File: src/rtl/uprogram_sequencer_pkg.sv
// Shared microsequencer definitions: word size, microstate width and the STATE_* encodings
// that the microprogram ROM and the sequencer agree on.
package uprogram_sequencer_pkg;

  localparam int unsigned WORD_SIZE = 16;
  localparam int unsigned STATE_W   = 5;

  localparam logic [STATE_W-1:0] STATE_C1       = 5'd0;
  localparam logic [STATE_W-1:0] STATE_C2       = 5'd1;
  localparam logic [STATE_W-1:0] STATE_ADI1     = 5'd2;
  localparam logic [STATE_W-1:0] STATE_WRITE_RT = 5'd3;
  localparam logic [STATE_W-1:0] STATE_LW1      = 5'd4;
  localparam logic [STATE_W-1:0] STATE_LW2      = 5'd5;
  localparam logic [STATE_W-1:0] STATE_LW3      = 5'd6;
  localparam logic [STATE_W-1:0] STATE_SW1      = 5'd7;
  localparam logic [STATE_W-1:0] STATE_SW2      = 5'd8;
  localparam logic [STATE_W-1:0] STATE_HLT1     = 5'd9;

  // Architectural write enables that must never fire during a stall or after halt
  typedef struct packed {
    logic ir_write;
    logic pc_write;
    logic pc_write_cond;
    logic reg_write;
    logic output_port_write;
  } arch_we_t;

  function automatic arch_we_t qualify_we(input arch_we_t we, input logic en);
    return en ? we : '0;
  endfunction

endpackage

File: src/rtl/uprogram_sequencer_retire_counter.sv
// Retired-instruction counter: COUNT_W-bit enable counter, wraps modulo 2^COUNT_W.
module uprogram_sequencer_retire_counter #(
  parameter int unsigned COUNT_W = 16
) (
  input  logic               clk,
  input  logic               rst,
  input  logic               en,
  output logic [COUNT_W-1:0] count
);

  logic [COUNT_W-1:0] count_q;
  logic [COUNT_W-1:0] count_d;

  always_comb begin
    count_d = count_q;
    if (en) begin
      count_d = count_q + COUNT_W'(1);
    end
  end

  always_ff @(posedge clk or posedge rst) begin
    if (rst) begin
      count_q <= '0;
    end else begin
      count_q <= count_d;
    end
  end

  assign count = count_q;

endmodule

File: src/rtl/uprogram_sequencer.sv
// Microsequencer state register for the multicycle control path: stalls on slow memory,
// gates write strobes, latches halt, counts retirements. Optional memory timeout: SEQ_MEM_TIMEOUT_EN.
module uprogram_sequencer
  import uprogram_sequencer_pkg::*;
#(
  parameter int unsigned COUNT_W = 16
`ifdef SEQ_MEM_TIMEOUT_EN
  , parameter int unsigned MEM_TIMEOUT = 15
`endif
) (
  input  logic                 clk,
  input  logic                 reset,
  input  logic [WORD_SIZE-1:0] nextstate,
  input  logic                 rom_ir_write,
  input  logic                 rom_pc_write,
  input  logic                 rom_pc_write_cond,
  input  logic                 rom_reg_write,
  input  logic                 rom_mem_read,
  input  logic                 rom_mem_write,
  input  logic                 rom_output_port_write,
  input  logic                 mem_ready,
  output logic [STATE_W-1:0]   state,
  output logic                 ir_write,
  output logic                 pc_write,
  output logic                 pc_write_cond,
  output logic                 reg_write,
  output logic                 output_port_write,
  output logic                 mem_req,
  output logic                 advance,
  output logic                 stall,
  output logic                 commit,
  output logic                 halted,
  output logic [COUNT_W-1:0]   num_inst,
  output logic                 mem_error
);

  logic [STATE_W-1:0] state_q;
  logic [STATE_W-1:0] state_d;
  logic               halted_q;
  logic               halted_d;
  logic               in_hlt1;
  logic               timeout_c;
  arch_we_t           rom_we;
  arch_we_t           qual_we;

  assign in_hlt1 = (state_q == STATE_HLT1);

  // Memory handshake: the request is unqualified so it stays stable across the stall
  assign mem_req = rom_ir_write | rom_mem_read | rom_mem_write;
  assign stall   = !halted_q && mem_req && !mem_ready;
  assign advance = !halted_q && !stall;

  // C2 is never C1, so exactly one retirement per instruction, HLT included
  assign commit = advance && (state_q != STATE_C1) &&
                  ((nextstate == WORD_SIZE'(STATE_C1)) || in_hlt1);

  assign rom_we = '{
    ir_write:          rom_ir_write,
    pc_write:          rom_pc_write,
    pc_write_cond:     rom_pc_write_cond,
    reg_write:         rom_reg_write,
    output_port_write: rom_output_port_write
  };
  assign qual_we = qualify_we(rom_we, advance);

  assign ir_write          = qual_we.ir_write;
  assign pc_write          = qual_we.pc_write;
  assign pc_write_cond     = qual_we.pc_write_cond;
  assign reg_write         = qual_we.reg_write;
  assign output_port_write = qual_we.output_port_write;

  // HLT1 parks the sequencer instead of following the ROM back to fetch
  always_comb begin
    state_d  = state_q;
    halted_d = halted_q;
    if (advance) begin
      if (in_hlt1) begin
        halted_d = 1'b1;
      end else begin
        state_d = nextstate[STATE_W-1:0];
      end
    end
    if (timeout_c) begin
      halted_d = 1'b1;
    end
  end

  always_ff @(posedge clk or posedge reset) begin
    if (reset) begin
      state_q  <= STATE_C1;
      halted_q <= 1'b0;
    end else begin
      state_q  <= state_d;
      halted_q <= halted_d;
    end
  end

  assign state  = state_q;
  assign halted = halted_q;

`ifdef SEQ_MEM_TIMEOUT_EN
  localparam int unsigned WAIT_W = (MEM_TIMEOUT == 0) ? 1 : $clog2(MEM_TIMEOUT + 1);

  logic [WAIT_W-1:0] wait_q;
  logic [WAIT_W-1:0] wait_d;
  logic              mem_error_q;
  logic              mem_error_d;

  assign timeout_c = stall && (wait_q == WAIT_W'(MEM_TIMEOUT));

  // Stall-cycle counter; timeout is sticky until reset
  always_comb begin
    wait_d      = wait_q;
    mem_error_d = mem_error_q;
    if (advance) begin
      wait_d = '0;
    end else if (stall) begin
      wait_d = wait_q + WAIT_W'(1);
    end
    if (timeout_c) begin
      mem_error_d = 1'b1;
    end
  end

  always_ff @(posedge clk or posedge reset) begin
    if (reset) begin
      wait_q      <= '0;
      mem_error_q <= 1'b0;
    end else begin
      wait_q      <= wait_d;
      mem_error_q <= mem_error_d;
    end
  end

  assign mem_error = mem_error_q;
`else
  assign timeout_c = 1'b0;
  assign mem_error = 1'b0;
`endif

  uprogram_sequencer_retire_counter #(
    .COUNT_W (COUNT_W)
  ) u_retire_counter (
    .clk   (clk),
    .rst   (reset),
    .en    (commit),
    .count (num_inst)
  );

endmodule
File: config.mk
export PLATFORM = asap7
export DESIGN_NAME = uprogram_sequencer
export DESIGN_NICKNAME = d
export VERILOG_FILES = /design/src/rtl/uprogram_sequencer_pkg.sv /design/src/rtl/uprogram_sequencer_retire_counter.sv /design/src/rtl/uprogram_sequencer.sv
export SDC_FILE = /design/constraint.sdc
export NUM_CORES = 1
export LEC_CHECK = 0
export BUFFER_PORTS_ARGS = -buffer_cell BUFx2_ASAP7_75t_R
export CAP_MARGIN = 20
export CORE_MARGIN = 1
export CORE_UTILIZATION = 49
export CORNER = BC
export CTS_CLUSTER_DIAMETER = 15
export CTS_CLUSTER_SIZE = 25
export DETAILED_ROUTE_END_ITERATION = 8
export PLACE_DENSITY = 0.92
export SETUP_SLACK_MARGIN = 50.0
export SYNTH_ARGS = -nofsm -noshare
export SYNTH_HDL_FRONTEND = slang
export SYNTH_SLANG_ARGS = --single-unit
File: constraint.sdc
# times in ps, capacitances in fF
create_clock -name clk -period 276 [get_ports clk]
set_clock_uncertainty 15 [all_clocks]
set_input_delay 0 -clock clk [delete_from_list [all_inputs] [get_ports clk]]
set_output_delay 0 -clock clk [all_outputs]
set_load 3 [all_outputs]
File: asap7_excerpts/config.mk
# Excerpt of asap7/config.mk
# The design's config.mk overrides what is set with ?=.
export DONT_USE_CELLS          = *x1p*_ASAP7* *xp*_ASAP7*
export DONT_USE_CELLS          += SDF* ICG*
export PLACE_DENSITY ?= 0.60
export MIN_ROUTING_LAYER       ?= M2
export MIN_CLK_ROUTING_LAYER   ?= M4
export MAX_ROUTING_LAYER       ?= M7
File: asap7_excerpts/tech.lef
# Excerpt of asap7/lef/asap7_tech_1x_201209.lef
LAYER M2
  TYPE ROUTING ;
  DIRECTION HORIZONTAL ;
  WIDTH 0.018 ;
  PITCH 0.045 0.036 ;
END M2
LAYER M3
  TYPE ROUTING ;
  DIRECTION VERTICAL ;
  PITCH 0.036 ;
  WIDTH 0.018 ;
END M3
LAYER M4
  TYPE ROUTING ;
  DIRECTION HORIZONTAL ;
  PITCH 0.048 ;
  WIDTH 0.024 ;
END M4
LAYER M5
  TYPE ROUTING ;
  DIRECTION VERTICAL ;
  PITCH 0.048 ;
  WIDTH 0.024 ;
END M5
LAYER M6
  TYPE ROUTING ;
  DIRECTION HORIZONTAL ;
  PITCH 0.064 ;
  WIDTH 0.032 ;
END M6
LAYER M7
  TYPE ROUTING ;
  DIRECTION VERTICAL ;
  PITCH 0.064 ;
  WIDTH 0.032 ;
  TYPE ROUTING ;
  DIRECTION VERTICAL ;
END M7
# Excerpt of asap7/lef/asap7sc7p5t_28_R_1x_220121a.lef
SITE asap7sc7p5t
  CLASS CORE ;
  SIZE 0.054 BY 0.270 ;
END asap7sc7p5t
File: asap7_excerpts/setRC.tcl
# Excerpt of asap7/setRC.tcl
# Resistance in kohm and capacitance in fF, per um of wire. Final timing uses extracted values instead.
set_layer_rc -layer M2 -resistance 4.62311E-02 -capacitance 1.84542E-01
set_layer_rc -layer M3 -resistance 3.63251E-02 -capacitance 1.53955E-01
set_layer_rc -layer M4 -resistance 2.03083E-02 -capacitance 1.89434E-01
set_layer_rc -layer M5 -resistance 1.93005E-02 -capacitance 1.71593E-01
set_layer_rc -layer M6 -resistance 1.18619E-02 -capacitance 1.76146E-01
set_layer_rc -layer M7 -resistance 1.25311E-02 -capacitance 1.47030E-01
set_wire_rc -signal -resistance 3.23151E-02 -capacitance 1.73323E-01
set_wire_rc -clock -resistance 5.13971E-02 -capacitance 1.44549E-01
File: asap7_excerpts/cells.lib
/* An excerpt, not the whole library; the values are those that the flow read. It holds, for a
   selection of cell families, the type with the most instances after synthesis of the first run. It
   also covers part of the worst setup path after synthesis of the first run. Delay tables are given
   for some arcs of that path, cut to the rows and columns near its slews and loads. Further tables
   are examples, with their first few index points only. Units and nominal conditions, the same in
   each file, are given once. Everything else is left out. */
/* asap7/lib/NLDM/asap7sc7p5t_INVBUF_RVT_FF_nldm_220122.lib.gz */
library (asap7sc7p5t_INVBUF_RVT_FF_nldm_211120) {
  delay_model : table_lookup;
  capacitive_load_unit (1,ff);
  leakage_power_unit : "1pW";
  time_unit : "1ps";
  voltage_unit : "1V";
  nom_temperature : 0;
  nom_voltage : 0.77;
  operating_conditions (PVT_0P77V_0C) {
    process : 1;
    temperature : 0;
    voltage : 0.77;
  }
  cell (INVx1_ASAP7_75t_R) {
    area : 0.04374;
    leakage_power () {
      value : 32.6162;
    }
    pin (Y) {
      direction : output;
      function : "!A";
    }
    pin (A) {
      direction : input;
      capacitance : 0.683716;
      rise_capacitance : 0.683678;
      fall_capacitance : 0.683716;
    }
  }
}
/* asap7/lib/NLDM/asap7sc7p5t_SIMPLE_RVT_FF_nldm_211120.lib.gz */
library (asap7sc7p5t_SIMPLE_RVT_FF_nldm_250407) {
  lu_table_template (delay_template_7x7) {
    variable_1 : input_net_transition;
    variable_2 : total_output_net_capacitance;
  }
  cell (OR4x1_ASAP7_75t_R) {
    area : 0.10206;
    cell_leakage_power : 68.2901;
    leakage_power () {
      value : 68.2901;
    }
    pin (Y) {
      direction : output;
      function : "(A) + (B) + (C) + (D)";
      timing () {
        related_pin : "D";
        timing_sense : positive_unate;
        timing_type : combinational;
        cell_fall (delay_template_7x7) {
          index_1 ("20, 40");
          index_2 ("0.72, 1.44, 2.88");
          values ( \
            "27.7786, 30.6621, 35.3639", \
            "30.1552, 33.0999, 37.8695" \
          );
        }
      }
    }
    pin (A) {
      direction : input;
      capacitance : 0.65693;
      rise_capacitance : 0.65693;
      fall_capacitance : 0.65538;
    }
    pin (B) {
      direction : input;
      capacitance : 0.613645;
      rise_capacitance : 0.602144;
      fall_capacitance : 0.613645;
    }
    pin (C) {
      direction : input;
      capacitance : 0.612334;
      rise_capacitance : 0.599666;
      fall_capacitance : 0.612334;
    }
    pin (D) {
      direction : input;
      capacitance : 0.630443;
      rise_capacitance : 0.61667;
      fall_capacitance : 0.630443;
    }
  }
  cell (OR4x2_ASAP7_75t_R) {
    area : 0.11664;
    pin (Y) {
      direction : output;
      function : "(A) + (B) + (C) + (D)";
      timing () {
        related_pin : "A";
        timing_sense : positive_unate;
        timing_type : combinational;
        cell_fall (delay_template_7x7) {
          index_1 ("20, 40");
          index_2 ("2.88, 5.76");
          values ( \
            "34.8224, 40.0703", \
            "40.4556, 45.665" \
          );
        }
      }
    }
    pin (A) {
      direction : input;
      capacitance : 0.656953;
      rise_capacitance : 0.656953;
      fall_capacitance : 0.655805;
    }
    pin (B) {
      direction : input;
      capacitance : 0.61397;
      rise_capacitance : 0.602273;
      fall_capacitance : 0.61397;
    }
    pin (C) {
      direction : input;
      capacitance : 0.611683;
      rise_capacitance : 0.599487;
      fall_capacitance : 0.611683;
    }
    pin (D) {
      direction : input;
      capacitance : 0.629715;
      rise_capacitance : 0.616013;
      fall_capacitance : 0.629715;
    }
  }
  cell (OR5x1_ASAP7_75t_R) {
    area : 0.11664;
    pin (Y) {
      direction : output;
      function : "(A) + (B) + (C) + (D) + (E)";
      timing () {
        related_pin : "E";
        timing_sense : positive_unate;
        timing_type : combinational;
        cell_fall (delay_template_7x7) {
          index_1 ("5, 10, 20, 40");
          index_2 ("0.72, 1.44");
          values ( \
            "31.5083, 34.6834", \
            "32.3439, 35.5111", \
            "33.7983, 36.968", \
            "36.176, 39.3605" \
          );
        }
      }
    }
    pin (A) {
      direction : input;
      capacitance : 0.56734;
      rise_capacitance : 0.56734;
      fall_capacitance : 0.565436;
    }
    pin (B) {
      direction : input;
      capacitance : 0.522478;
      rise_capacitance : 0.511084;
      fall_capacitance : 0.522478;
    }
    pin (C) {
      direction : input;
      capacitance : 0.520474;
      rise_capacitance : 0.508527;
      fall_capacitance : 0.520474;
    }
    pin (D) {
      direction : input;
      capacitance : 0.52088;
      rise_capacitance : 0.508005;
      fall_capacitance : 0.52088;
    }
    pin (E) {
      direction : input;
      capacitance : 0.561649;
      rise_capacitance : 0.547954;
      fall_capacitance : 0.561649;
    }
  }
  cell (XNOR2x1_ASAP7_75t_R) {
    area : 0.17496;
    cell_leakage_power : 147.466;
    leakage_power () {
      value : 147.466;
    }
    pin (Y) {
      direction : output;
      function : "(A * B) + (!A * !B)";
    }
    pin (A) {
      direction : input;
      capacitance : 1.68122;
      rise_capacitance : 1.63658;
      fall_capacitance : 1.68122;
    }
    pin (B) {
      direction : input;
      capacitance : 1.69924;
      rise_capacitance : 1.68495;
      fall_capacitance : 1.69924;
    }
  }
  cell (XNOR2x2_ASAP7_75t_R) {
    area : 0.16038;
    pin (Y) {
      direction : output;
      function : "(A * B) + (!A * !B)";
      timing () {
        related_pin : "B";
        timing_sense : non_unate;
        timing_type : combinational;
        cell_rise (delay_template_7x7) {
          index_1 ("10, 20");
          index_2 ("1.44, 2.88");
          values ( \
            "21.748, 24.0141", \
            "24.3823, 26.647" \
          );
        }
      }
    }
    pin (A) {
      direction : input;
      capacitance : 1.08224;
      rise_capacitance : 1.07583;
      fall_capacitance : 1.08224;
    }
    pin (B) {
      direction : input;
      capacitance : 1.01434;
      rise_capacitance : 1.01434;
      fall_capacitance : 0.918217;
    }
  }
}
/* asap7/lib/NLDM/asap7sc7p5t_SEQ_RVT_FF_nldm_220123.lib */
library (asap7sc7p5t_SEQ_RVT_FF_nldm_220123) {
  lu_table_template (delay_template_7x7) {
    variable_1 : input_net_transition;
    variable_2 : total_output_net_capacitance;
  }
  power_lut_template (passive_power_template_7x1) {
    variable_1 : input_transition_time;
  }
  cell (DFFASRHQNx1_ASAP7_75t_R) {
    area : 0.37908;
    leakage_power () {
      value : 190.671;
    }
    pin (QN) {
      direction : output;
      function : "IQN";
      timing () {
        related_pin : "CLK";
        timing_sense : non_unate;
        timing_type : rising_edge;
        cell_fall (delay_template_7x7) {
          index_1 ("5, 10");
          index_2 ("2.88, 5.76");
          values ( \
            "46.7566, 56.3899", \
            "48.2945, 57.9249" \
          );
        }
      }
    }
    pin (CLK) {
      direction : input;
      capacitance : 0.503152;
      rise_capacitance : 0.503152;
      fall_capacitance : 0.502958;
      internal_power () {
        when : "(!D * !RESETN * !SETN * !QN)";
        rise_power (passive_power_template_7x1) {
          index_1 ("5, 10, 20");
          values ( \
            "0.3345, 0.32966, 0.324972" \
          );
        }
      }
    }
    pin (D) {
      direction : input;
      capacitance : 0.623429;
      rise_capacitance : 0.623429;
      fall_capacitance : 0.620511;
    }
    pin (RESETN) {
      direction : input;
      capacitance : 0.802909;
      rise_capacitance : 0.802909;
      fall_capacitance : 0.800303;
    }
    pin (SETN) {
      direction : input;
      capacitance : 1.16446;
      rise_capacitance : 1.16211;
      fall_capacitance : 1.16446;
    }
    ff (IQN,IQNN) {
      clear : "!SETN";
      clocked_on : "CLK";
      next_state : "!D";
      preset : "!RESETN";
    }
  }
}
; ---- After elaboration in Yosys (flattened, before gate mapping)
; Index checks and enable logic that the tools add are counted.
[word_totals]
reg_bits = 22
output_inout_bits = 32
elab_cells = 22
[op_classes]
add_sub_neg = 1
eq_ne = 1
mux = 1
bitwise_logic = 3
reduce_logical = 13
[op_table]
columns = op, n
row1 = adder 16 x 1 -> 16 bit (second input constant), 1
row2 = logical NOT 16 bit, 1
row3 = equality test 5 x 4 -> 1 bit (second input constant), 1
row4 = logical AND 1 bit, 5
row5 = 2-to-1 mux 5 bit, 1
row6 = nonzero test 5 bit, 1
row7 = AND reduction 2 bit, 2
row8 = logical NOT 1 bit, 3
row9 = OR 1 bit, 2
row10 = logical OR 1 bit, 1
row11 = NOT 1 bit, 1

; ---- Longest topological paths before layout
; Gate-level depths: netlist of the first run.
[logic_depth]
ltp_word = 8
mapped_depth = 6
mapped_depth_nobuf = 5

; ---- Modules after synthesis
; From an unflattened synthesis of the first run, not the netlist that was laid out.
[unflattened]
cells_unflattened = 120
area_unflattened_um2 = 17.583
[by_module_without_submodules]
columns = mod, n_inst, cells_per_inst, area_per_inst_um2
row1 = uprogram_sequencer_retire_counter, 1, 70, 11.416
row2 = uprogram_sequencer, 1, 50, 6.167

; ---- Worst setup path before layout of the first run
; Ideal clock, no wire load.
[synth_path]
path_kind = register to register
from = register u_retire_counter.count_q[0], in the netlist u_retire_counter.count[0]
to = register u_retire_counter.count_q[9], in the netlist u_retire_counter.count[9]
setup_ps = 14.7
arrival_time_ps = 183.0
t_required_ps = 246.3
path_slack_ps = 63.3
path_stages_with_launch = 5
synth_period_minus_slack_ps = 212.7
path_cell_list = DFFASRHQNx1 OR4x2 OR4x1 OR5x1 XNOR2x2
[synth_between]
elab_chain_len = 1
[synth_lines]
columns = element, line
row1 = start: declaration, uprogram_sequencer_retire_counter.sv:11  ; logic [COUNT_W-1:0] count_q;
row2 = start signal: assignment, uprogram_sequencer_retire_counter.sv:25  ; count_q <= count_d;
row3 = adder 16 x 1 -> 16 bit, uprogram_sequencer_retire_counter.sv:17  ; count_d = count_q + COUNT_W'(1);
; Every way passes these cells.
; A chain may end at the register's enable or synchronous reset.

; ---- Worst setup path after layout of the first run
[layout_path]
from = register state_q[2], in the netlist state[2]
to = output commit
[layout_between]
elab_chain_len = 3
word_cells_on_any_way = 5
[layout_lines]
columns = element, line
row1 = start: declaration, uprogram_sequencer.sv:37  ; logic [STATE_W-1:0] state_q;
row2 = start signal: assignment, uprogram_sequencer.sv:93  ; state_q <= state_d;
row3 = equality test 5 x 4 -> 1 bit or nonzero test 5 bit (tied branches), "uprogram_sequencer.sv:46, uprogram_sequencer.sv:54"
row4 = logical OR 1 bit or logical AND 1 bit (tied branches), "uprogram_sequencer.sv:55, uprogram_sequencer.sv:54"
row5 = logical AND 1 bit *, uprogram_sequencer.sv:54  ; assign commit = advance && (state_q != STATE_C1) &&
row6 = end: declaration, uprogram_sequencer.sv:31  ; output logic commit,
; Every way passes the cells marked *; elsewhere a longest branch is shown, timed or not.

; ---- The excerpt's cells in the synthesized netlist of the first run
[synth_cell_usage]
columns = cell_type, n, area_um2
row1 = DFFASRHQNx1, 22, 8.340
row2 = INVx1, 22, 0.962
row3 = OR4x1, 13, 1.327
row4 = XNOR2x1, 8, 1.400
row5 = XNOR2x2, 8, 1.283
row6 = OR5x1, 7, 0.816
row7 = OR4x2, 1, 0.117
row8 = types not in the excerpt (17), 40, 3.572
row9 = total, 121, 17.817

; ---- Slew, load and delay along the worst setup path after synthesis of the first run
; Ideal clock, no wire load.
[synth_launch]
path_kind = register to register
launch_clock_arrival_ps = 0.0
[synth_arcs]
columns = cell_type, arc, edges, input_transition_ps, fanout, output_load_fF, arc_delay_ps
row1 = DFFASRHQNx1, CLK -> QN, rise -> fall, 0.0, 6, 4.30, 50.0
row2 = OR4x2, A -> Y, fall -> fall, 33.5, 9, 5.37, 43.1
row3 = OR4x1, D -> Y, fall -> fall, 22.5, 4, 2.45, 34.3
row4 = OR5x1, E -> Y, fall -> fall, 18.9, 1, 0.92, 34.5
row5 = XNOR2x2, B -> Y, fall -> rise, 12.5, 1, 0.62, 21.1
[synth_path_end]
arrival_time_ps = 183.0
t_required_ps = 246.3
path_slack_ps = 63.3

==> run_results.csv, run 1 <==
group,metric,value,unit
timing,period_share,80.4,%
yosys,synth_common_cells,"DFFASRHQNx1 (22), INVx1 (22), OR4x1 (13)",
pwr,power.leakage,0.0144,µW
critical_path,crit_arrival,207,ps
detailed_routing,wl_per_cell,1.68,µm
clock_network,cts_tree,"built",
timing,whs,0.355,ps
floorplan,coreArea,35.6,µm²
detailed_routing,m4_length,67,µm
critical_path,critPathLaunchType,"register",
critical_path,cp_max_fo,8,
global_routing,grt_max_degree,23,
timing,hold_viol,0,
detailed_routing,drc_errors,0,
floorplan,die_y,8.03,µm
pwr,power_switching,52.8,µW
yosys,syn_inst,121,
clock_network,cts_buffers,3,
pwr,power_frac_clock,39.7,%
timing,min_period,222,ps
critical_path,end_kind,"primary output",
pwr,p_total,171,µW
yosys,async_flop_share,100,%
yosys,yosysWarnings,1,
placed_design,gp_congestion,0.526,
timing,worst_pin_slew,131,ps
clock_network,clock_sinks,22,
global_routing,grt_pass1_wl,687,µm
detailed_routing,vias_per_cell,5.86,
detailed_routing,wl_m3,236,µm
critical_path,critPathRequiredTime,261,ps
job,cap_violations,0,
detailed_routing,wl_m2,144,µm
yosys,synth_ff_type,"DFFASRHQNx1",
pwr,peakVddDrop,2.64,mV
floorplan,rows,22,
final_layout,final_nets,257,
placed_design,placed_area,23.7,µm²
yosys,synth.area.top_cells,"DFFASRHQNx1 (47%), XNOR2x1 (7.9%), OR4x1 (7.4%), XNOR2x2 (7.2%), INVx1 (5.4%)",
pwr,power_frac_comb,18.3,%
final_layout,diodes,0,
floorplan,fp.dieArea,64.5,µm²
final_layout,syn2layout_area_growth,49.4,%
detailed_routing,vias,1606,
clock_network,root_buffer,"BUFx2",
floorplan,io_pins,58,
placed_design,port_buffers,56,
final_layout,drive_above_1_share,51.3,%
floorplan,dieWidth,8.03,µm
run_status,status,"finished clean",
clock_network,clk_pin_slew,27,ps
worst_hold_path,hold_path_class,"input port to async pin",
clock_network,cts_buffer_depth,2,
yosys,seq_area_frac_synth,46.8,%
pwr,sequentialPowerShare,42.1,%
timing,setup_viol,0,
yosys,synth.avg_cell_area,0.147,µm²
pwr,intPower,118,µW
critical_path,worstSetupPathType,"register to primary output",
floorplan,start_util,50.0,%
timing,drv_slew,0,
yosys,synth-seq-cells,22,
detailed_routing,drt_iter0_drc,31,
global_routing,grt_overflow,0,
global_routing,track_usage,8.32,%
timing,slew_headroom,59.1,%
yosys,synth_top_area_cell,"DFFASRHQNx1",
detailed_routing,ant_nets,0,
timing,fmax,4.51,GHz
pwr,p_per_area,6400,nW/µm²
yosys,yosysUniqueCellTypes,24,
clock_network,h-tree-depth,1,
yosys,synth_top_area_share,46.8,%
yosys,syn_area,17.8,µm²
placed_design,dp_hpwl,302,µm
final_layout,stdcell_area,26.6,µm²
global_routing,grt_pass1_vias,1518,
detailed_routing,dr.pass1.iters,3,
pwr,swShare,31.0,%
timing,rsz0062_at_grt,"no",
detailed_routing,totalWireLength,460,µm
clock_network,clkLatencyLatePin,36,ps
timing,setup-tns-final,0,ps
## cell usage in the layout (no fill, tap or decap), types with 5 or more instances in the layout
cell	instances
DFFASRHQNx1	22
BUFx3	5
XNOR2x1	8
OA21x2	7
TIEHIx1	22
BUFx2	85
XNOR2x2	8
OR5x1	7
OR4x1	13
OR3x1	7
INVx1	22
## per-stage QoR
step	worst slack, ps	utilization, %	std cells
2_1_floorplan	63.3	-	142
3_3_place_gp	55.9	66.7	238
3_5_place_dp	50.3	66.7	238
4_1_cts	51.0	73.3	268
5_1_grt	50.6	74.8	274
6_report	54.2	74.8	274
## layout make-up
cell class / count / area, µm²
flip-flops and latches: 22 / 8.34
inverters: 25 / 1.15
multi-input cells: 69 / 8.03
well taps: 44 / 1.28
fillers: 163 / 8.98
clock buffers: 4 / 0.394
tie cells: 23 / 1.01
repair buffers: 87 / 6.42
## final timing paths
| check | start | endpoint | slack [ps] | cells after the start |
|---|---|---|---|---|
| max in group asynchronous | reset | u_retire_counter.count[3] | 223 | 4 |
| hold / removal | reset | u_retire_counter.count[12] | 0.4 | 4 |
| min in group clk | nextstate[12] | u_retire_counter.count[10] | 5 | 5 |
| setup reg to reg | state[2] | u_retire_counter.count[3] | 55 | 5 |
| setup / recovery | state[2] | commit | 54 | 5 |
| hold reg to reg | u_retire_counter.count[15] | u_retire_counter.count[15] | 27 | 2 |
## flip-flops by register name, indices dropped and copies added (netlist names)
register and count:
state 5, halted 1, u_retire_counter.count 16
## kinds of logic (layout without fill, tap and decap cells)
family / Yosys count / in the layout / synth area share (%)
AOI/OAI and AO/OA: 11 / 12 / 6.22
xor gates and xnor gates: 16 / 16 / 15.1
buffers and inverters: 29 / 116 / 8.51
DFF: 22 / 22 / 46.8
other: 2 / 23 / 0.491
and+or+nand+nor: 41 / 41 / 22.9
## power groups by stage
stage	clock (µW)	sequential, µW	combinational [µW]
6_report	67.7	71.7	31.1
5_1_grt	71.9	71.8	32.4
3_5_place_dp	0	74.1	22.9
4_1_cts	67.7	71.7	29.5
3_3_place_gp	0	74.1	22.7
2_1_floorplan	0	74.0	14.0
## what timing repair did
| item | in CTS | in global routing |
|---|---|---|
| setup buffers | 0 | 5 |
| gates resized for setup | 1 | 0 |
| pin swaps | 0 | 1 |
| hold endpoints to repair | 28 | 0 |
| hold buffers | 26 | 0 |
| endpoints found under the setup margin | 3 | 4 |
| gates cloned | 0 | 1 |
## routing by layer
layer / vias up / track usage, % / share of wire [%]
M1: 592 / - / -
M4: 23 / 5.16 / 15
M7: - / 0 / 0
M6: 0 / 0 / 0
M5: 0 / 2.51 / 2.6
M2: 853 / 16.4 / 31
M3: 138 / 16.8 / 51
## critical path, stage by stage (launching register included)
cell and delay (ps):
DFFASRHQNx1 52, INVx3 8, OR5x2 49, OA21x2 26, NOR2x1 14, BUFx2 20
(Power assumes the default switching activity.)
==> run 2: changes to the inputs <==
ABC_AREA = 1   (was default)
CORE_UTILIZATION = 52   (was 49)
clock period = 210 ps   (was 276 ps; I/O delays follow)
==> run_results.csv, run 2 <==
group,metric,value,unit
global_routing,use_m2,17.7,%
yosys,syn_area,23.5,µm²
critical_path,critPathRequiredTime,195,ps
critical_path,cp_top_family,"flip-flops",
floorplan,rows,24,
floorplan,start_util,54.2,%
critical_path,max_stage_delay,56,ps
clock_network,cts_buffers,3,
global_routing,grt_max_degree,23,
final_layout,largest_reg_flops,16,
floorplan,die_y,8.73,µm
final_layout,most-common-layout-cells,"BUFx2 (74), OAI21x1 (32), NOR2x1 (26)",
timing,worst_pin_slew,142,ps
global_routing,grtUsagem4,3.38,%
detailed_routing,vias,2050,
floorplan,coreArea,43.4,µm²
yosys,async_flop_share,100,%
floorplan,dieWidth,8.73,µm
yosys,synth_common_cells,"OAI21x1 (31), NOR2x1 (27), INVx1 (23)",
final_layout,stdcell_area,34.3,µm²
timing,fmax,5.30,GHz
critical_path,crit_arrival,174,ps
yosys,synth-seq-cells,22,
clock_network,clkLatencyLatePin,36,ps
clock_network,cts_tree,"built",
critical_path,cp_cell_sequence,"INVx2 > AND3x1 > AOI21x1 > NOR2x2 > BUFx6f",
timing,min_period,189,ps
yosys,synth_top_area_cell,"DFFASRHQNx1",
placed_design,gp_congestion,0.505,
job,cap_violations,0,
floorplan,fp.dieArea,76.2,µm²
global_routing,grt_busiest_layer,"M3",
yosys,synth.avg_cell_area,0.133,µm²
global_routing,grt_overflow,0,
critical_path,cp_max_fo,3,
critical_path,critPathLaunchType,"register",
global_routing,grt_pass1_vias,2034,
global_routing,track_usage,10.0,%
run_status,status,"finished clean",
final_layout,syn2layout_area_growth,45.9,%
detailed_routing,drt_iter0_drc,36,
clock_network,cts_buffer_depth,2,
placed_design,port_buffers,56,
pwr,peakVddDrop,4.14,mV
final_layout,diodes,0,
timing,rsz0062_at_grt,"yes",
final_layout,drive_above_1_share,47.6,%
critical_path,critical_path_buf_inv_count,2,
pwr,power.leakage,0.0200,µW
yosys,seq_area_frac_synth,35.4,%
detailed_routing,vias_per_cell,5.96,
clock_network,root_buffer,"BUFx2",
clock_network,clock_sinks,22,
timing,hold_viol,0,
yosys,synth.area.top_cells,"DFFASRHQNx1 (35%), OAI21x1 (15%), XOR2x2 (10%), NOR2x1 (10%), NAND2x1 (7.8%)",
placed_design,dp_hpwl,351,µm
floorplan,io_pins,58,
yosys,yosysMostFrequentCell,"OAI21x1",
timing,setup_viol,0,
pwr,p_per_area,18400,nW/µm²
timing,period_share,89.9,%
clock_network,clk_pin_slew,28,ps
detailed_routing,totalWireLength,587,µm
final_layout,fillers,183,
critical_path,end_kind,"primary output",
placed_design,placed_area,29.6,µm²
timing,drv_slew,0,
detailed_routing,wl_per_cell,1.71,µm
final_layout,final_nets,324,
detailed_routing,drc_errors,0,
timing,slew_headroom,55.8,%
clock_network,h-tree-depth,1,
global_routing,grt_use_m3,22.6,%
global_routing,grt_pass1_wl,971,µm
yosys,synth_ff_type,"DFFASRHQNx1",
yosys,syn_inst,177,
yosys,synth_top_area_share,35.4,%
final_layout,final_common_cell,"BUFx2",
yosys,yosysWarnings,1,
worst_hold_path,hold_path_class,"input port to async pin",
yosys,yosysUniqueCellTypes,26,
critical_path,worstSetupPathType,"register to primary output",
timing,setup-tns-final,0,ps
detailed_routing,dr.pass1.iters,2,
critical_path,cpMaxStageDelayCell,"DFFASRHQNx1",
detailed_routing,ant_nets,0,
[run 2: final timing paths]
path | start | end | slack, ps | depth (start not counted)
min in group clk | mem_ready | state[0] | 8 | 7
max | state[0] | commit | 21 | 5
max reg2reg | state[0] | u_retire_counter.count[0] | 23 | 6
max in group asynchronous | reset | u_retire_counter.count[15] | 153 | 4
min reg2reg | u_retire_counter.count[15] | u_retire_counter.count[15] | 35 | 3
min | reset | u_retire_counter.count[13] | 0.6 | 4
[run 2: layout make-up]
class	instances	area (µm²)	share of cell area (%)
clock buffers	3	0.219	0.637
inverters	25	1.18	3.44
multi-input cells	123	13.9	40.5
flip-flops and latches	22	8.34	24.3
well taps	48	1.40	4.08
tie cells	23	1.01	2.93
repair buffers	100	8.30	24.2
[run 2: what timing repair did]
action,4_1_cts,5_1_grt
resized for setup,24,3
hold endpoints to repair,27,0
pin swaps,6,0
hold buffers,22,0
setup endpoints to repair,28,29
gates cloned,1,0
setup buffers,17,1
[run 2: cells by family (layout without fill, tap and decap cells)]
logic type | Yosys count | count (layout) | synth area share (%)
AO/OA/AOI/OAI | 40 | 41 | 19.3
XOR/XNOR | 16 | 16 | 10.9
buffers and inverters | 31 | 128 | 7.93
flip-flops | 22 | 22 | 35.4
other | 2 | 23 | 0.372
AND/OR/NAND/NOR | 66 | 66 | 26.1
[run 2: metal layers]
| layer | up-vias | wire, µm | part of all wire, % |
|---|---|---|---|
| M1 | 764 | - | - |
| M3 | 159 | 322 | 55 |
| M2 | 1087 | 173 | 29 |
| M5 | 0 | 32 | 5.5 |
| M6 | 0 | 0 | 0 |
| M7 | - | 0 | 0 |
| M4 | 40 | 58 | 9.9 |
[run 2: tightest hold or removal path, delay by kind of cell]
family / cells / cell delay (ps)
buffers and inverters: 4 / 85
[run 2: where the power goes]
part / internal (µW) / leakage (µW) / switching [µW] / total, µW
Combinational: 190 / 0.0176 / 199 / 388
Clock: 19.7 / 0.000130 / 49.1 / 68.8
Sequential: 150 / 0.00233 / 24.7 / 175
Total: 359 / 0.0200 / 272 / 632
[run 2: per-stage QoR]
stage               instances  util [%]  worst slack (ps)  total power [µW]  hold slack [ps]
finish                    344      79.1              21.3               632            0.556
global route              344      79.1              15.7               651             1.90
CTS                       343      78.8              26.7               618             3.36
detailed placement        300      68.2              20.6               459             2.76
global placement          300      68.2              23.5               456             2.66
floorplan                 198         -              12.8               390            -10.1
==> run 3: changes to the inputs <==
CTS_CLUSTER_DIAMETER = 8   (was 15)
REMOVE_ABC_BUFFERS = 1   (was default)
SYNTH_HIERARCHICAL = 1   (was default)
SYNTH_MINIMUM_KEEP_SIZE = 0   (was default)
==> run_results.csv, run 3 <==
group,metric,value,unit
critical_path,max_stage_delay,46,ps
critical_path,rr_endpoint,"u_retire_counter/count[7]",
yosys,yosysWarnings,33,
timing,worst_pin_slew,100,ps
pwr,power.leakage,0.0207,µW
detailed_routing,dr.pass1.iters,3,
clock_network,h-tree-depth,1,
floorplan,die_y,8.68,µm
clock_network,clkLatencyLatePin,36,ps
critical_path,rr_worst_depth,12,
global_routing,track_usage,8.83,%
clock_network,clock_sinks,22,
floorplan,coreArea,43.0,µm²
clock_network,cts_tree,"built",
detailed_routing,ant_nets,0,
detailed_routing,vias_per_cell,5.28,
yosys,seq_area_frac_synth,35.9,%
critical_path,worst-path-stages,12,
yosys,syn_inst,170,
timing,period_share,107,%
final_layout,stdcell_area,34.8,µm²
clock_network,cts_buffer_depth,2,
global_routing,grt_max_degree,17,
timing,setup_viol,13,
final_layout,final_common_cell,"BUFx2",
yosys,synth.avg_cell_area,0.137,µm²
global_routing,grt_pass1_vias,1882,
pwr,peakVddDrop,4.89,mV
placed_design,placed_area,30.1,µm²
detailed_routing,drc_errors,0,
final_layout,most-common-layout-cells,"BUFx2 (80), NOR2x1 (26), DFFASRHQNx1 (22), TIEHIx1 (22), INVx1 (21)",
timing,drv_slew,0,
floorplan,dieWidth,8.68,µm
timing,slew_headroom,68.7,%
final_layout,drive_above_1_share,53.1,%
placed_design,port_buffers,56,
critical_path,rrSetupSlack,-14,ps
critical_path,crit_arrival,232,ps
run_status,violations,"negative setup slack",
detailed_routing,wl_m2,156,µm
critical_path,cp_max_fo,4,
final_layout,largest_reg_flops,16,
floorplan,fp.dieArea,75.4,µm²
final_layout,diodes,0,
clock_network,root_buffer,"BUFx2",
timing,hold_viol,0,
global_routing,grt_overflow,0,
detailed_routing,wl_per_cell,1.55,µm
floorplan,rows,24,
critical_path,cp_top_family,"buffers and inverters",
floorplan,io_pins,58,
worst_hold_path,min_from,"rom_mem_read",
floorplan,start_util,53.9,%
critical_path,end_kind,"register",
timing,setup-tns-final,-114,ps
detailed_routing,totalWireLength,531,µm
timing,rsz0062_at_grt,"yes",
yosys,yosysMostFrequentCell,"NOR2x1",
placed_design,dp_hpwl,378,µm
clock_network,clk_pin_slew,28,ps
critical_path,cp_cell_sequence,"AND2x2 > INVx2 > BUFx3 > OAI21x1 > NOR2x2 > INVx8 > BUFx3 > BUFx4f > NOR2x2 > BUFx3 > AOI21x1 > AOI21x1",
yosys,async_flop_share,100,%
final_layout,syn2layout_area_growth,50.1,%
detailed_routing,drt_iter0_drc,10,
worst_hold_path,holdPathStages,6,
yosys,syn_area,23.2,µm²
worst_hold_path,hold_path_class,"input port to register",
detailed_routing,vias,1805,
clock_network,cts_buffers,3,
yosys,synth-seq-cells,22,
critical_path,critPathLaunchType,"register",
timing,min_period,224,ps
timing,fmax,4.47,GHz
yosys,yosysUniqueCellTypes,30,
placed_design,gp_congestion,0.512,
critical_path,critPathRequiredTime,218,ps
final_layout,final_nets,321,
detailed_routing,m4_length,56,µm
worst_hold_path,whs_endpoint,"state[1]",
critical_path,cpMaxStageDelayCell,"DFFASRHQNx1",
job,cap_violations,0,
yosys,synth_top_area_cell,"DFFASRHQNx1",
yosys,synth_common_cells,"NOR2x1 (28), INVx1 (23), DFFASRHQNx1 (22)",
pwr,p_per_area,24200,nW/µm²
critical_path,worstSetupPathType,"register to register",
yosys,synth_ff_type,"DFFASRHQNx1",
global_routing,grt_pass1_wl,850,µm
critical_path,critPathMostFrequentCell,"BUFx3",
timing,setup_ws,-13.8,ps
detailed_routing,wl_m3,292,µm
yosys,synth.area.top_cells,"DFFASRHQNx1 (36%), NOR2x1 (11%), NOR2x2 (6.3%), NAND3x1 (6.2%), NAND2x1 (6.0%)",
yosys,synth_top_area_share,35.9,%
critical_path,critical_path_buf_inv_count,6,
critical_path,timing.rr.start,"state[4]",
run_status,status,"finished with violations",
==> run 3: power breakdown <==
part	switching (µW)	leakage, µW	internal (µW)
clock network	49.4	0.000283	40.9
logic	270	0.0179	252
registers	42.8	0.00253	187
==> run 3: worst max path at each step <==
stage,from,endpoint
after floorplan,halted,u_retire_counter/count[14]
after global placement,state[2],u_retire_counter/count[15]
after detailed placement,state[2],u_retire_counter/count[15]
after CTS,state[2],u_retire_counter/count[9]
after global routing,state[4],u_retire_counter/count[7]
final,state[4],u_retire_counter/count[7]
==> run 3: per-stage QoR <==
| stage | total power [µW] | instances | utilization, % | hold slack (ps) | setup slack [ps] |
|---|---|---|---|---|---|
| final | 842 | 342 | 80.9 | 1.29 | -13.8 |
| after CTS | 812 | 340 | 79.7 | 0.523 | -13.3 |
| after global placement | 632 | 303 | 70.0 | -4.96 | -6.90 |
| after detailed placement | 638 | 303 | 70.0 | -4.92 | -11.1 |
| after global routing | 867 | 342 | 80.9 | 1.23 | -20.6 |
| after floorplan | 504 | 187 | - | -17.4 | -56.8 |
==> run 3: worst register-to-register path: cells and delay by family (launching register included) <==
family          cells  stage delay [ps]
buf+inv             6               71
flops               1               46
compound gates      3               29
simple gates        3               49
==> run 3: kinds of logic after synthesis <==
| family | share of synthesized area, % |
|---|---|
| compound gates | 8.98 |
| buf+inv | 9.05 |
| simple gates | 38.5 |
| flops | 35.9 |
| other cells | 0.565 |
| xor+xnor | 6.97 |
==> run 3: area by class of cell <==
cell class / count / area, µm²
multi-input cells: 111 / 13.3
repair buffers: 103 / 8.73
flip-flops and latches: 22 / 8.34
fillers: 176 / 8.21
inverters: 31 / 1.65
well taps: 48 / 1.40
tie cells: 23 / 1.01
clock buffers: 4 / 0.394
==> run 3: metal layers <==
| metal | up-vias | global-route usage, % | part of all wire (%) |
|---|---|---|---|
| M1 | 730 | - | - |
| M2 | 944 | 15.7 | 29 |
| M3 | 100 | 20.1 | 55 |
| M4 | 31 | 4.16 | 11 |
| M5 | 0 | 2.77 | 4.7 |
| M6 | 0 | 0 | 0 |
| M7 | - | 0 | 0 |
==> run 3: repair_timing <==
item | CTS | global route
resized for setup | 32 | 4
hold buffers | 27 | 0
cloned | 0 | 0
hold endpoints to repair | 27 | 0
pin swaps | 8 | 6
endpoints found under the setup margin | 27 | 28
setup buffers | 6 | 2
